===== src/rtl/boot_pkg.sv =====
// rtl/boot_pkg.sv - state encoding and stream framing constants for the IMEM boot loader
package boot_pkg;

  typedef logic [2:0] state_t;

  localparam state_t ST_RST  = 3'd0;
  localparam state_t ST_HDR  = 3'd1;
  localparam state_t ST_LOAD = 3'd2;
  localparam state_t ST_CHK  = 3'd3;
  localparam state_t ST_DONE = 3'd4;
  localparam state_t ST_ERR  = 3'd5;

  localparam int HDR_BYTES  = 4;
  localparam int WORD_BYTES = 4;
  localparam int LANE_W     = $clog2(WORD_BYTES);

endpackage


===== src/rtl/byte_packer.sv =====
// rtl/byte_packer.sv - packs accepted stream bytes into little-endian 32-bit words
// word/word_valid are combinational so the owner can register the write in the accepting cycle.
module byte_packer
  import boot_pkg::*;
(
  input  logic        clk,
  input  logic        rst,
  input  logic        clear,
  input  logic        accept,
  input  logic [7:0]  data,
  output logic        word_valid,
  output logic [31:0] word
);

  logic [LANE_W-1:0] lane;
  logic [31:0]       shreg;

  // Newest byte enters at the top, so the first byte ends up in bits [7:0].
  assign word       = {data, shreg[31:8]};
  assign word_valid = accept && (lane == LANE_W'(WORD_BYTES - 1));

  always_ff @(posedge clk or negedge rst) begin
    if (!rst) begin
      lane  <= '0;
      shreg <= '0;
    end else if (clear) begin
      lane  <= '0;
      shreg <= '0;
    end else if (accept) begin
      lane  <= lane + 1'b1;
      shreg <= word;
    end
  end

endmodule


===== src/rtl/imem_boot_loader.sv =====
// rtl/imem_boot_loader.sv - loads a length-prefixed byte image into IMEM and holds the core until done
// Optional trailing XOR checksum over all words when BOOT_CHECKSUM_EN is defined.
module imem_boot_loader
  import boot_pkg::*;
#(
  parameter int ADDR_W    = 10,
  parameter int MAX_WORDS = 1024
) (
  input  logic              clk,
  input  logic              rst,
  input  logic              in_valid,
  input  logic [7:0]        in_data,
  output logic              in_ready,
  output logic              imem_we,
  output logic [ADDR_W-1:0] imem_addr,
  output logic [31:0]       imem_wdata,
  output logic              core_hold,
  output logic              boot_done,
  output logic              boot_err,
  output logic [ADDR_W:0]   word_cnt
);

  localparam logic [31:0] MAX_N = 32'(MAX_WORDS);

  state_t        state, state_next;
  logic          accept, word_valid, last_word;
  logic [31:0]   word;
  logic [ADDR_W:0] n_words;
  logic          hold_d, done_d, err_d;

  assign accept    = in_valid && in_ready;
  assign last_word = ((word_cnt + (ADDR_W+1)'(1)) == n_words);

`ifdef BOOT_CHECKSUM_EN
  logic [31:0] csum;
`endif

  byte_packer u_packer (
    .clk        (clk),
    .rst        (rst),
    .clear      (state_next != state),
    .accept     (accept),
    .data       (in_data),
    .word_valid (word_valid),
    .word       (word)
  );

  always_ff @(posedge clk or negedge rst) begin
    if (!rst) state <= ST_RST;
    else      state <= state_next;
  end

  always_comb begin
    state_next = state;
    case (state)
      ST_RST:  state_next = ST_HDR;
      ST_HDR:
        if (word_valid) begin
          if (word == 32'd0)     state_next = ST_DONE;
          else if (word > MAX_N) state_next = ST_ERR;
          else                   state_next = ST_LOAD;
        end
      ST_LOAD:
        if (word_valid && last_word) begin
`ifdef BOOT_CHECKSUM_EN
          state_next = ST_CHK;
`else
          state_next = ST_DONE;
`endif
        end
`ifdef BOOT_CHECKSUM_EN
      ST_CHK:
        if (word_valid) state_next = (word == csum) ? ST_DONE : ST_ERR;
`endif
      default: state_next = state;
    endcase
  end

  always_comb begin
    in_ready = (state == ST_HDR) || (state == ST_LOAD) || (state == ST_CHK);
    hold_d   = (state != ST_DONE);
    done_d   = (state == ST_DONE);
    err_d    = (state == ST_ERR);
  end

  // Status is registered so core_hold falls the cycle after the last write strobe.
  always_ff @(posedge clk or negedge rst) begin
    if (!rst) begin
      core_hold <= 1'b1;
      boot_done <= 1'b0;
      boot_err  <= 1'b0;
    end else begin
      core_hold <= hold_d;
      boot_done <= done_d;
      boot_err  <= err_d;
    end
  end

  always_ff @(posedge clk or negedge rst) begin
    if (!rst) begin
      imem_we    <= 1'b0;
      imem_addr  <= '0;
      imem_wdata <= '0;
      word_cnt   <= '0;
      n_words    <= '0;
    end else begin
      imem_we <= 1'b0;
      if (state == ST_HDR && word_valid) n_words <= word[ADDR_W:0];
      if (state == ST_LOAD && word_valid) begin
        imem_we    <= 1'b1;
        imem_addr  <= word_cnt[ADDR_W-1:0];
        imem_wdata <= word;
        word_cnt   <= word_cnt + 1'b1;
      end
    end
  end

`ifdef BOOT_CHECKSUM_EN
  always_ff @(posedge clk or negedge rst) begin
    if (!rst)                           csum <= '0;
    else if (state == ST_LOAD && word_valid) csum <= csum ^ word;
  end
`endif

endmodule


===== config.mk =====
export PLATFORM = ihp-sg13g2
export DESIGN_NAME = imem_boot_loader
export DESIGN_NICKNAME = d
export VERILOG_FILES = /design/src/rtl/boot_pkg.sv /design/src/rtl/byte_packer.sv /design/src/rtl/imem_boot_loader.sv
export SDC_FILE = /design/constraint.sdc
export NUM_CORES = 1
export LEC_CHECK = 0
export BUFFER_PORTS_ARGS = -buffer_cell sg13g2_buf_4
export CELL_PAD_IN_SITES_DETAIL_PLACEMENT = 1
export CELL_PAD_IN_SITES_GLOBAL_PLACEMENT = 2
export CORE_MARGIN = 20
export CORE_UTILIZATION = 42
export DETAILED_ROUTE_END_ITERATION = 8
export PLACE_DENSITY = 0.91
export SLEW_MARGIN = 10
export SYNTH_ARGS = -nofsm -noshare
export SYNTH_HDL_FRONTEND = slang
export SYNTH_SLANG_ARGS = --single-unit

===== constraint.sdc =====
create_clock -name clk -period 2.9 [get_ports clk]
set_input_delay 0.29 -clock clk [delete_from_list [all_inputs] [get_ports clk]]
set_output_delay 0.29 -clock clk [all_outputs]
set_load 0.05 [all_outputs]

==> flow_summary.yaml, run 1 <==
placed_design:
  hpwl_um: 11300
  finalWeightedCongestion: 0.515
  port_buffers: 68
  post-place-cells: 439
timing:
  maxSlewHeadroom_pct: 82.0
  rsz0062_at_grt: "false"
  maxSlewViolCount: 0
  final_hold_viol_count: 0
  timing.hold.ws_ps: 143
  period_needed_ps: 1970
  drv_fanout: 1
  finalSetupTns_ps: 0
  worstMarginPinSlew_ps: 450
  post-route-period-util_pct: 67.9
  max_freq_mhz: 508
  setup_viol: 0
  fin_skew_ps: 3.71
synthesis:
  ys_seq_elements: 97
  netlist.area_leader.share_pct: 61.8
  synth.most_common_cell: "dfrbpq_1"
  synth_common_cells: "dfrbpq_1 (97), mux2_1 (56), a21oi_1 (30)"
  ys_types: 24
  syn_inst: 352
  synth_nets: 363
  synth_flop_cell: "dfrbpq_1"
  ys_top_cells_by_area: "dfrbpq_1 (62%), mux2_1 (13%), a21oi_1 (3.5%)"
  ys_seq_area_share_pct: 61.8
  avgSynthCellArea_um2: 21.9
  ys_warn_count: 1
  netlist_area_um2: 7690
  synth_top_cell_by_area: "dfrbpq_1"
clocking:
  hold_buffers: 0
  clock_sinks: 97
  clkTransAtPathRegs_ps: 40
  cts_tree: "done"
  cts_resized: 0
  clock_tree.buffer_depth: 2
  h-tree-depth: 4
  insertion_delay_ps: 340
  cts_setup_buffers: 0
  clockRootBuffer: "buf_4"
  cts_made_buffers: 17
floorplanning:
  fp.dieH_um: 175
  tap_cells: 0
  rows: 35
  dieArea_um2: 30700
  io_pins: 69
  die_w_um: 175
  start_util_pct: 43.1
  fp.coreArea_um2: 17800
route:
  finalWirelength_um: 14400
  ant_nets: 0
  drcViolationCount: 0
  dr.pass1.iters: 4
  viasPerCell: 6.31
  dr.first_iter.drc_count: 103
  wl_per_cell_um: 30.6
  vias: 2972
global_route:
  grt_pass1_vias: 3260
  grt_usage_pct: 6.52
  grt_pass1_wl_um: 22800
  antenna_found_initial: 0
  grt_max_degree: 17
  overflow: 0
setup_path:
  crit_fanout: 8
  worstPathArrival_ps: 2170
  critPathCaptureType: "register"
  start_kind: "register"
  required_ps: 3100
  crit_type: "register to register"
layout:
  post-route-util_pct: 52.0
  nFillCells: 1104
  layout-area-overhead-vs-synth_pct: 20.7
  n_antenna_cell: 0
  fin_cells: 471
  fin_nets: 469
  drive_gt1_share_pct: 18.7
min_path:
  hp-class: "input port to async pin"
power_and_ir_drop:
  peakVddDrop_mv: 2.73
  p_leak_nw: 557
  powerDensity_nw_per_um2: 295
run:
  max-cap-violations: 0
status:
  violations: "fanout limit"
  status: "complete, but fails checks"
per-layer routing:
layer,wire (µm),track usage (%)
Metal2,7730,16.4
Metal3,6460,10.4
Metal4,225,0.0442
Metal5,0,0
worst max-delay path, stage by stage (launching register included):
cell	delay [ps]
dfrbpq_1	280
nand4_1	440
and2_1	190
mux2_1	120
a221oi_1	270
nor3_2	170
buf_1	190
nor3_1	160
final cells by class:
cell class / count / area, µm² / share of cell area [%]
multi-input combinational: 231 / 2770 / 29.8
sequential: 97 / 4750 / 51.2
timing repair buffer: 105 / 1260 / 13.5
clock buffer: 17 / 392 / 4.22
clock inverter: 15 / 81.6 / 0.879
inverter: 6 / 32.7 / 0.352
flip-flops by register name, summed over array words and instances, names as in the netlist:
signal / cells
boot_done: 1
boot_err: 1
core_hold: 1
imem_addr: 10
imem_wdata: 32
imem_we: 1
n_words: 11
state: 3
u_packer.lane: 2
u_packer.shreg: 24
word_cnt: 11
power breakdown:
| part | internal (W) | switching (W) |
|---|---|---|
| logic | 0.0000351 | 0.0000472 |
| registers | 0.00185 | 0.0000360 |
| clock network | 0.000432 | 0.000338 |
| total | 0.00232 | 0.000421 |
cell usage in the layout (no fill, tap or decap):
cell type / count
dfrbpq_1: 97
buf_4: 69
mux2_1: 56
buf_1: 36
a21oi_1: 30
and2_1: 27
nor3_1: 27
inv_1: 21
xnor2_1: 16
buf_8: 16
nor4_1: 9
nor2b_1: 9
nand4_1: 8
nand2b_1: 8
nand3_1: 8
nor2_1: 7
nand2_1: 7
xor2_1: 6
o21ai_1: 5
and3_1: 2
nor3_2: 2
or3_1: 1
or4_1: 1
a221oi_1: 1
a21o_1: 1
buf_2: 1
final timing paths:
check,startpoint,slack [ps],depth (start not counted),end
max in group asynchronous,rst,1970,5,imem_addr[3]$_DFFE_PN0P_
setup / recovery,word_cnt[1]$_DFFE_PN0P_,930,7,u_packer.shreg[21]$_DFFE_PN0P_
hold / removal,rst,140,1,u_packer.shreg[20]$_DFFE_PN0P_
hold reg to reg,imem_addr[0]$_DFFE_PN0P_,310,2,imem_addr[0]$_DFFE_PN0P_
min in group clk,in_data[7],150,2,imem_wdata[31]$_DFFE_PN0P_
setup reg to reg,word_cnt[1]$_DFFE_PN0P_,930,7,u_packer.shreg[21]$_DFFE_PN0P_
metrics by stage:
| stage | setup slack (ps) | area, µm² | power (W) |
|---|---|---|---|
| floorplan | 1370 | 7690 | 0.00193 |
| global placement | 1070 | 8810 | 0.00199 |
| detailed placement | 996 | 8810 | 0.00199 |
| CTS | 968 | 9280 | 0.00276 |
| global route | 811 | 9280 | 0.00282 |
| finish | 930 | 9280 | 0.00274 |
cell families (layout without fill, tap and decap cells):
logic type / count (synthesis) / after routing / synth area share (%)
compound gates: 37 / 37 / 4.48
xor+xnor: 22 / 22 / 4.15
buf+inv: 24 / 143 / 2.22
flops: 97 / 97 / 61.8
mux: 56 / 56 / 13.2
simple gates: 116 / 116 / 14.2
No activity file was read; power rests on OpenSTA's default activity.
==> run 2, diff against run 1 <==
--- a/config.mk
+++ b/config.mk
@@ -5,13 +5,14 @@
 export SDC_FILE = /design/constraint.sdc
 export NUM_CORES = 1
 export LEC_CHECK = 0
+export ABC_AREA = 1
 export BUFFER_PORTS_ARGS = -buffer_cell sg13g2_buf_4
 export CELL_PAD_IN_SITES_DETAIL_PLACEMENT = 1
 export CELL_PAD_IN_SITES_GLOBAL_PLACEMENT = 2
 export CORE_MARGIN = 20
-export CORE_UTILIZATION = 42
+export CORE_UTILIZATION = 34
 export DETAILED_ROUTE_END_ITERATION = 8
-export PLACE_DENSITY = 0.91
+export PLACE_DENSITY = 0.82
 export SLEW_MARGIN = 10
 export SYNTH_ARGS = -nofsm -noshare
 export SYNTH_HDL_FRONTEND = slang
==> constraint.sdc (replaced) <==
create_clock -name clk -period 1.71 [get_ports clk]
set_input_delay 0.171 -clock clk [delete_from_list [all_inputs] [get_ports clk]]
set_output_delay 0.171 -clock clk [all_outputs]
set_load 0.05 [all_outputs]
==> run 2 against run 1 <==
  * The flow still finishes with violations (fanout limit)
  * Register-to-register slack worse by 910 ps
  * Die area up 20%
  * Sequential power up 61%
  * Via count up 14%
  * Setup slack worse by 910 ps
  * Worst hold slack worse by 67 ps
  * Sequential share of layout area down 4.1 points
  * Power up 91%
  * Synthesized area up 2.1%
  * Utilization down 6.8 points
  * Largest power group unchanged
==> flow_summary.yaml, run 2 <==
clocking:
  h-tree-depth: 4
  clock_tree.buffer_depth: 2
  hold_buffers: 0
  insertion_delay_ps: 300
  cts_tree: "done"
  clockRootBuffer: "buf_8"
  clkTransAtPathRegs_ps: 30
  cts_made_buffers: 17
  clock_sinks: 97
setup_path:
  critPathCaptureType: "register"
  worstPathArrival_ps: 1870
  path_cells: "nand2_2 > nor3_2 > nand3_1 > buf_4 > nor3_2 > nand4_1 > buf_1 > nand3_1 > nand2_1 > nand3_1 > nand3_1 > buf_8 > buf_8 > nor2_1"
  crit_fanout: 8
  worst-path-buf-inv: 4
  rrSetupSlack_ps: 20
  crit_type: "register to register"
  cp_top_family: "simple AND/OR/NAND/NOR gates"
  cp_common_cell: "nand3_1"
  crit_slowest_cell: "nand4_1"
  worst_r2r_endpoint: "u_packer.shreg[21]$_DFFE_PN0P_"
  start_kind: "register"
  slowest_delay_ps: 210
  required_ps: 1890
  reg2reg_depth: 14
  r2r-start: "word_cnt[0]$_DFFE_PN0P_"
synthesis:
  avgSynthCellArea_um2: 17.7
  synth_common_cells: "nand2_1 (102), dfrbpq_1 (97), o21ai_1 (69)"
  netlist_area_um2: 7850
  ys_seq_area_share_pct: 60.5
  ys_types: 23
  netlist.area_leader.share_pct: 60.5
  synth_flop_cell: "dfrbpq_1"
  synth_top_cell_by_area: "dfrbpq_1"
  ys_seq_elements: 97
  ys_warn_count: 1
  synth.most_common_cell: "nand2_1"
  synth_nets: 454
  ys_top_cells_by_area: "dfrbpq_1 (60%), nand2_1 (9.4%), o21ai_1 (8.0%)"
  syn_inst: 443
min_path:
  hp-class: "input port to async pin"
layout:
  final_cell_mix: "nand2_1 (100), dfrbpq_1 (95), buf_4 (71)"
  layout-area-overhead-vs-synth_pct: 28.6
  fin_cells: 598
  top_register: "imem_wdata"
  nFillCells: 1501
  post-route-util_pct: 45.2
  drive_gt1_share_pct: 22.2
  multi_input_area_um2: 2640
  fin_area_um2: 10100
  final_common_cell: "nand2_1"
  largest_register_ffs: 32
  largestRegisters: "imem_wdata: 32 flops, u_packer.shreg: 24 flops"
  layout.area.seq_um2: 4760
  n_antenna_cell: 0
  fin_nets: 596
route:
  vias: 3395
  finalWirelength_um: 16000
  routedLengthmetal2_um: 8850
  dr.first_iter.drc_count: 107
  ant_nets: 0
  wl_metal4_um: 239
  metal3_length_um: 6870
  viasPerCell: 5.68
  drcViolationCount: 0
  dr.pass1.iters: 4
  wl_per_cell_um: 26.7
placed_design:
  finalWeightedCongestion: 0.506
  postPlaceCellArea_um2: 9090
  port_buffers: 68
  post-place-cells: 554
  hpwl_um: 12300
global_route:
  antenna_found_initial: 0
  grt_usage_pct: 6.04
  grt_pass1_vias: 3609
  overflow: 0
  grt_max_degree: 17
  grt_pass1_wl_um: 24900
timing:
  worstMarginPinSlew_ps: 331
  finalSetupTns_ps: 0
  max_freq_mhz: 592
  setup_viol: 0
  drv_fanout: 1
  rsz0062_at_grt: "true"
  fin_skew_ps: 6.11
  maxSlewViolCount: 0
  maxSlewHeadroom_pct: 86.8
  post-route-period-util_pct: 98.7
  period_needed_ps: 1690
  final_hold_viol_count: 0
floorplanning:
  fp.dieH_um: 192
  tap_cells: 0
  start_util_pct: 35.1
  fp.coreArea_um2: 22400
  die_w_um: 192
  io_pins: 69
  rows: 39
  dieArea_um2: 36900
power_and_ir_drop:
  combPwrFrac_pct: 1.1
  pwr-share-clk_pct: 40.6
  seqPwrFrac_pct: 58.3
  powerDensity_nw_per_um2: 519
  intPower_w: 0.00450
  power_switching_share_pct: 14.1
  p_sw_w: 0.000740
  p_leak_nw: 785
  peakVddDrop_mv: 26.8
status:
  status: "complete, but fails checks"
  violations: "fanout limit"
run:
  max-cap-violations: 0
[run 2: cell types whose count changed in the layout (fill, tap and decap cells not counted), moves of 25 or more]
| cell | previous run | this run |
|---|---|---|
| mux2_1 | 56 | 13 |
| and2_1 | 27 | 0 |
| buf_1 | 36 | 65 |
| inv_1 | 21 | 57 |
| nand2_1 | 7 | 100 |
| nor2_2 | 0 | 25 |
| o21ai_1 | 5 | 69 |
[run 2: layout make-up]
class                           count  share of cell area, %
Clock inverter                     15                  0.808
Sequential cell                    97                   47.1
Multi-Input combinational cell    282                   26.1
Inverter                           42                   2.26
Timing Repair Buffer              145                   16.3
Clock buffer                       17                   7.42
[run 2: worst register-to-register path, stage delays in order, from the launching register on]
cell and delay, ps:
dfrbpq_2 190, nand2_2 70, nor3_2 120, nand3_1 110, buf_4 100, nor3_2 140, nand4_1 210, buf_1 120
nand3_1 40, nand2_1 60, nand3_1 60, nand3_1 110, buf_8 120, buf_8 90, nor2_1 50
[run 2: worst max path at each step]
stage,start,slack (ps),end,depth (start not counted)
CTS,word_cnt[0]$_DFFE_PN0P_,10,u_packer.shreg[22]$_DFFE_PN0P_,14
floorplan,word_cnt[2]$_DFFE_PN0P_,20,u_packer.lane[0]$_DFFE_PN0P_,14
global route,word_cnt[0]$_DFFE_PN0P_,-120,u_packer.shreg[16]$_DFFE_PN0P_,14
detailed placement,word_cnt[0]$_DFFE_PN0P_,-40,u_packer.shreg[21]$_DFFE_PN0P_,13
finish,word_cnt[0]$_DFFE_PN0P_,20,u_packer.shreg[21]$_DFFE_PN0P_,14
global placement,word_cnt[0]$_DFFE_PN0P_,-30,u_packer.shreg[21]$_DFFE_PN0P_,13
[run 2: cell families (layout without fill, tap and decap cells)]
kind of cell,after synthesis,count (layout),share of synthesized area [%]
AOI/OAI and AO/OA,79,79,9.12
xor gates and xnor gates,11,11,2.03
and+or+nand+nor,178,178,18.7
muxes,14,14,3.26
DFF,97,97,60.5
buffers and inverters,64,219,6.35
[run 2: power by group through the flow]
stage | registers [W] | clock network, W | logic (W)
2_1_floorplan | 0.00309 | 0 | 0.00000217
3_5_place_dp | 0.00308 | 0 | 0.0000577
4_1_cts | 0.00305 | 0.00217 | 0.0000582
5_1_grt | 0.00305 | 0.00224 | 0.0000628
6_report | 0.00305 | 0.00213 | 0.0000566
3_3_place_gp | 0.00308 | 0 | 0.0000557
[run 2: per-layer routing]
layer	part of all wire, %	track usage, %	vias up
Metal5	0	0	-
Metal4	1.5	0	0
Metal3	43	9.38	23
Metal2	55	15.5	1548
Metal1	-	-	1824
[run 2: through the flow]
step	total power (W)	hold WS (ps)	setup WS, ps
floorplan	0.00309	264	22.2
global placement	0.00314	280	-34.1
detailed placement	0.00314	284	-39.5
CTS	0.00528	54.0	11.9
global route	0.00535	52.3	-120
finish	0.00524	76.1	21.6
[run 2: timing repair]
action | 4_1_cts | 5_1_grt
endpoints found under the setup margin | 21 | 58
pin swaps | 0 | 9
setup buffers | 0 | 12
endpoints found under the hold margin | 0 | 0
gates resized for setup | 2 | 13
==> run 3, diff against run 2 <==
--- a/config.mk
+++ b/config.mk
@@ -5,14 +5,13 @@
 export SDC_FILE = /design/constraint.sdc
 export NUM_CORES = 1
 export LEC_CHECK = 0
-export ABC_AREA = 1
 export BUFFER_PORTS_ARGS = -buffer_cell sg13g2_buf_4
 export CELL_PAD_IN_SITES_DETAIL_PLACEMENT = 1
 export CELL_PAD_IN_SITES_GLOBAL_PLACEMENT = 2
 export CORE_MARGIN = 20
-export CORE_UTILIZATION = 34
+export CORE_UTILIZATION = 36
 export DETAILED_ROUTE_END_ITERATION = 8
-export PLACE_DENSITY = 0.82
+export PLACE_DENSITY = 0.83
 export SLEW_MARGIN = 10
 export SYNTH_ARGS = -nofsm -noshare
 export SYNTH_HDL_FRONTEND = slang
==> run 3 against run 2 <==
  * Flip-flop and latch count did not move
  * Critical path type unchanged
  * Sequential share of layout area rose by 1.8 points
  * Non-clock buffer count fell by 30
  * The run still ends with fanout limit unresolved
  * Design area fell by 3.6%
  * Sequential power rose by 5%
  * Register-to-register slack improved by 130 ps
  * Utilization rose by 2.5 points
  * Worst hold slack got worse by 1.9 ps
  * Largest cell class unchanged
==> flow_summary.yaml, run 3 (synthesis results as in run 1) <==
timing:
  drv_fanout: 1
  setup_viol: 0
  maxSlewHeadroom_pct: 86.3
  rsz0062_at_grt: "true"
  final_hold_viol_count: 0
  fin_skew_ps: 23.9
  post-route-period-util_pct: 91.4
  maxSlewViolCount: 0
  period_needed_ps: 1560
  max_freq_mhz: 640
  worstMarginPinSlew_ps: 342
min_path:
  hp-class: "input port to register"
layout:
  drive_gt1_share_pct: 20.0
  final_common_cell: "dfrbpq_1"
  nFillCells: 1276
  fin_nets: 479
  n_antenna_cell: 0
  post-route-util_pct: 47.7
  fin_area_um2: 9740
  final_cell_mix: "dfrbpq_1 (96), buf_4 (69), mux2_1 (56)"
  largestRegisters: "imem_wdata: 32 flops, u_packer.shreg: 24 flops"
  largest_register_ffs: 32
  top_register: "imem_wdata"
  layout-area-overhead-vs-synth_pct: 26.6
clocking:
  clock_sinks: 97
  h-tree-depth: 4
  clock_tree.buffer_depth: 2
  cts_tree: "done"
  cts_made_buffers: 17
  clockRootBuffer: "buf_8"
  clkTransAtPathRegs_ps: 30
  insertion_delay_ps: 300
global_route:
  grt_pass1_vias: 3307
  grt_max_degree: 17
  grt_pass1_wl_um: 23300
  top_usage_layer: "Metal2"
  overflow: 0
  grt_usage_pct: 6.04
  metal4_usage_pct: 0
  antenna_found_initial: 0
  use_metal3_pct: 10.0
  grt_use_metal2_pct: 14.6
setup_path:
  worstPathArrival_ps: 1730
  slowest_delay_ps: 340
  path_cells: "nand4_1 > buf_2 > or4_1 > a21oi_1 > a221oi_1 > nor4_1 > nand2b_1"
  crit_fanout: 8
  required_ps: 1880
  rrSetupSlack_ps: 150
  start_kind: "register"
  crit_slowest_cell: "nor4_1"
  critPathCaptureType: "register"
  crit_type: "register to register"
placed_design:
  finalWeightedCongestion: 0.499
  port_buffers: 68
  hpwl_um: 11400
  postPlaceCellArea_um2: 8880
floorplanning:
  rows: 37
  fp.coreArea_um2: 20400
  start_util_pct: 37.7
  fp.dieH_um: 186
  io_pins: 69
  dieArea_um2: 34700
  tap_cells: 0
  die_w_um: 186
route:
  wl_per_cell_um: 31.4
  dr.pass1.iters: 4
  finalWirelength_um: 15100
  dr.first_iter.drc_count: 112
  ant_nets: 0
  metal3_length_um: 6920
  wl_metal4_um: 36
  viasPerCell: 6.20
  routedLengthmetal2_um: 8160
  vias: 2980
  drcViolationCount: 0
power_and_ir_drop:
  peakVddDrop_mv: 5.89
  p_leak_nw: 704
  powerDensity_nw_per_um2: 563
run:
  max-cap-violations: 0
status:
  violations: "fanout limit"
  status: "complete, but fails checks"
## run 3: changes by cell type in the layout (fill, tap and decap cells not counted), sizes merged, moves of 20 or more
cell | previous run | this run
nor3 | 7 | 29
buf | 162 | 132
and2 | 0 | 27
o21ai | 69 | 5
nor2 | 42 | 7
mux2 | 14 | 56
a21oi | 10 | 30
inv | 57 | 21
nand2 | 104 | 7
## run 3: area by class of cell
type,instances,area [µm²],area share [%]
Sequential cell,97,4750,48.8
Multi-Input combinational cell,231,2770,28.5
Inverter,6,32.7,0.335
Timing Repair Buffer,115,1350,13.8
Clock buffer,17,749,7.70
Clock inverter,15,81.6,0.839
## run 3: repair_timing
action / 4_1_cts / 5_1_grt
setup buffers: 0 / 1
hold buffers: 0 / 0
resized for setup: 0 / 5
endpoints found under the setup margin: 0 / 24
hold endpoints to repair: 0 / 0
## run 3: critical path: cells and delay by family (launching register included)
family,cells,cell delay [ps]
AND/OR/NAND/NOR,4,820
AO/OA/AOI/OAI,2,220
buffers and inverters,1,140
flip-flops,1,250
## run 3: routing by layer
layer / share of wire, % / up-vias
Metal5: 0 / -
Metal4: 0.24 / 0
Metal3: 46 / 9
Metal2: 54 / 1405
Metal1: - / 1566
## run 3: worst paths after layout
kind	startpoint	cells past startpoint	end
min in group asynchronous	rst	1	imem_wdata[17]$_DFFE_PN0P_
setup reg to reg	word_cnt[3]$_DFFE_PN0P_	7	state[2]$_DFF_PN0_
hold reg to reg	imem_addr[0]$_DFFE_PN0P_	2	imem_addr[0]$_DFFE_PN0P_
hold / removal	in_data[4]	2	imem_wdata[28]$_DFFE_PN0P_
max in group asynchronous	rst	3	word_cnt[9]$_DFFE_PN0P_
setup / recovery	word_cnt[3]$_DFFE_PN0P_	7	state[2]$_DFF_PN0_
## run 3: metrics by stage
stage / hold WS, ps / instances / total power [W] / setup TNS, ps / setup WS [ps]
finish: 74.2 / 481 / 0.00548 / 0 / 147
CTS: 64.1 / 480 / 0.00551 / 0 / 4.23
detailed placement: 300 / 448 / 0.00338 / 0 / 63.3
global placement: 296 / 448 / 0.00337 / 0 / 155
global route: 31.9 / 481 / 0.00563 / -21.2 / -10.8
floorplan: 268 / 352 / 0.00328 / 0 / 175
## run 3: power by group
part           internal [W]  total (W)  switching (W)
combinational     0.0000603   0.000145      0.0000849
sequential          0.00315    0.00321      0.0000624
clock               0.00143    0.00212       0.000696
total               0.00463    0.00548       0.000844
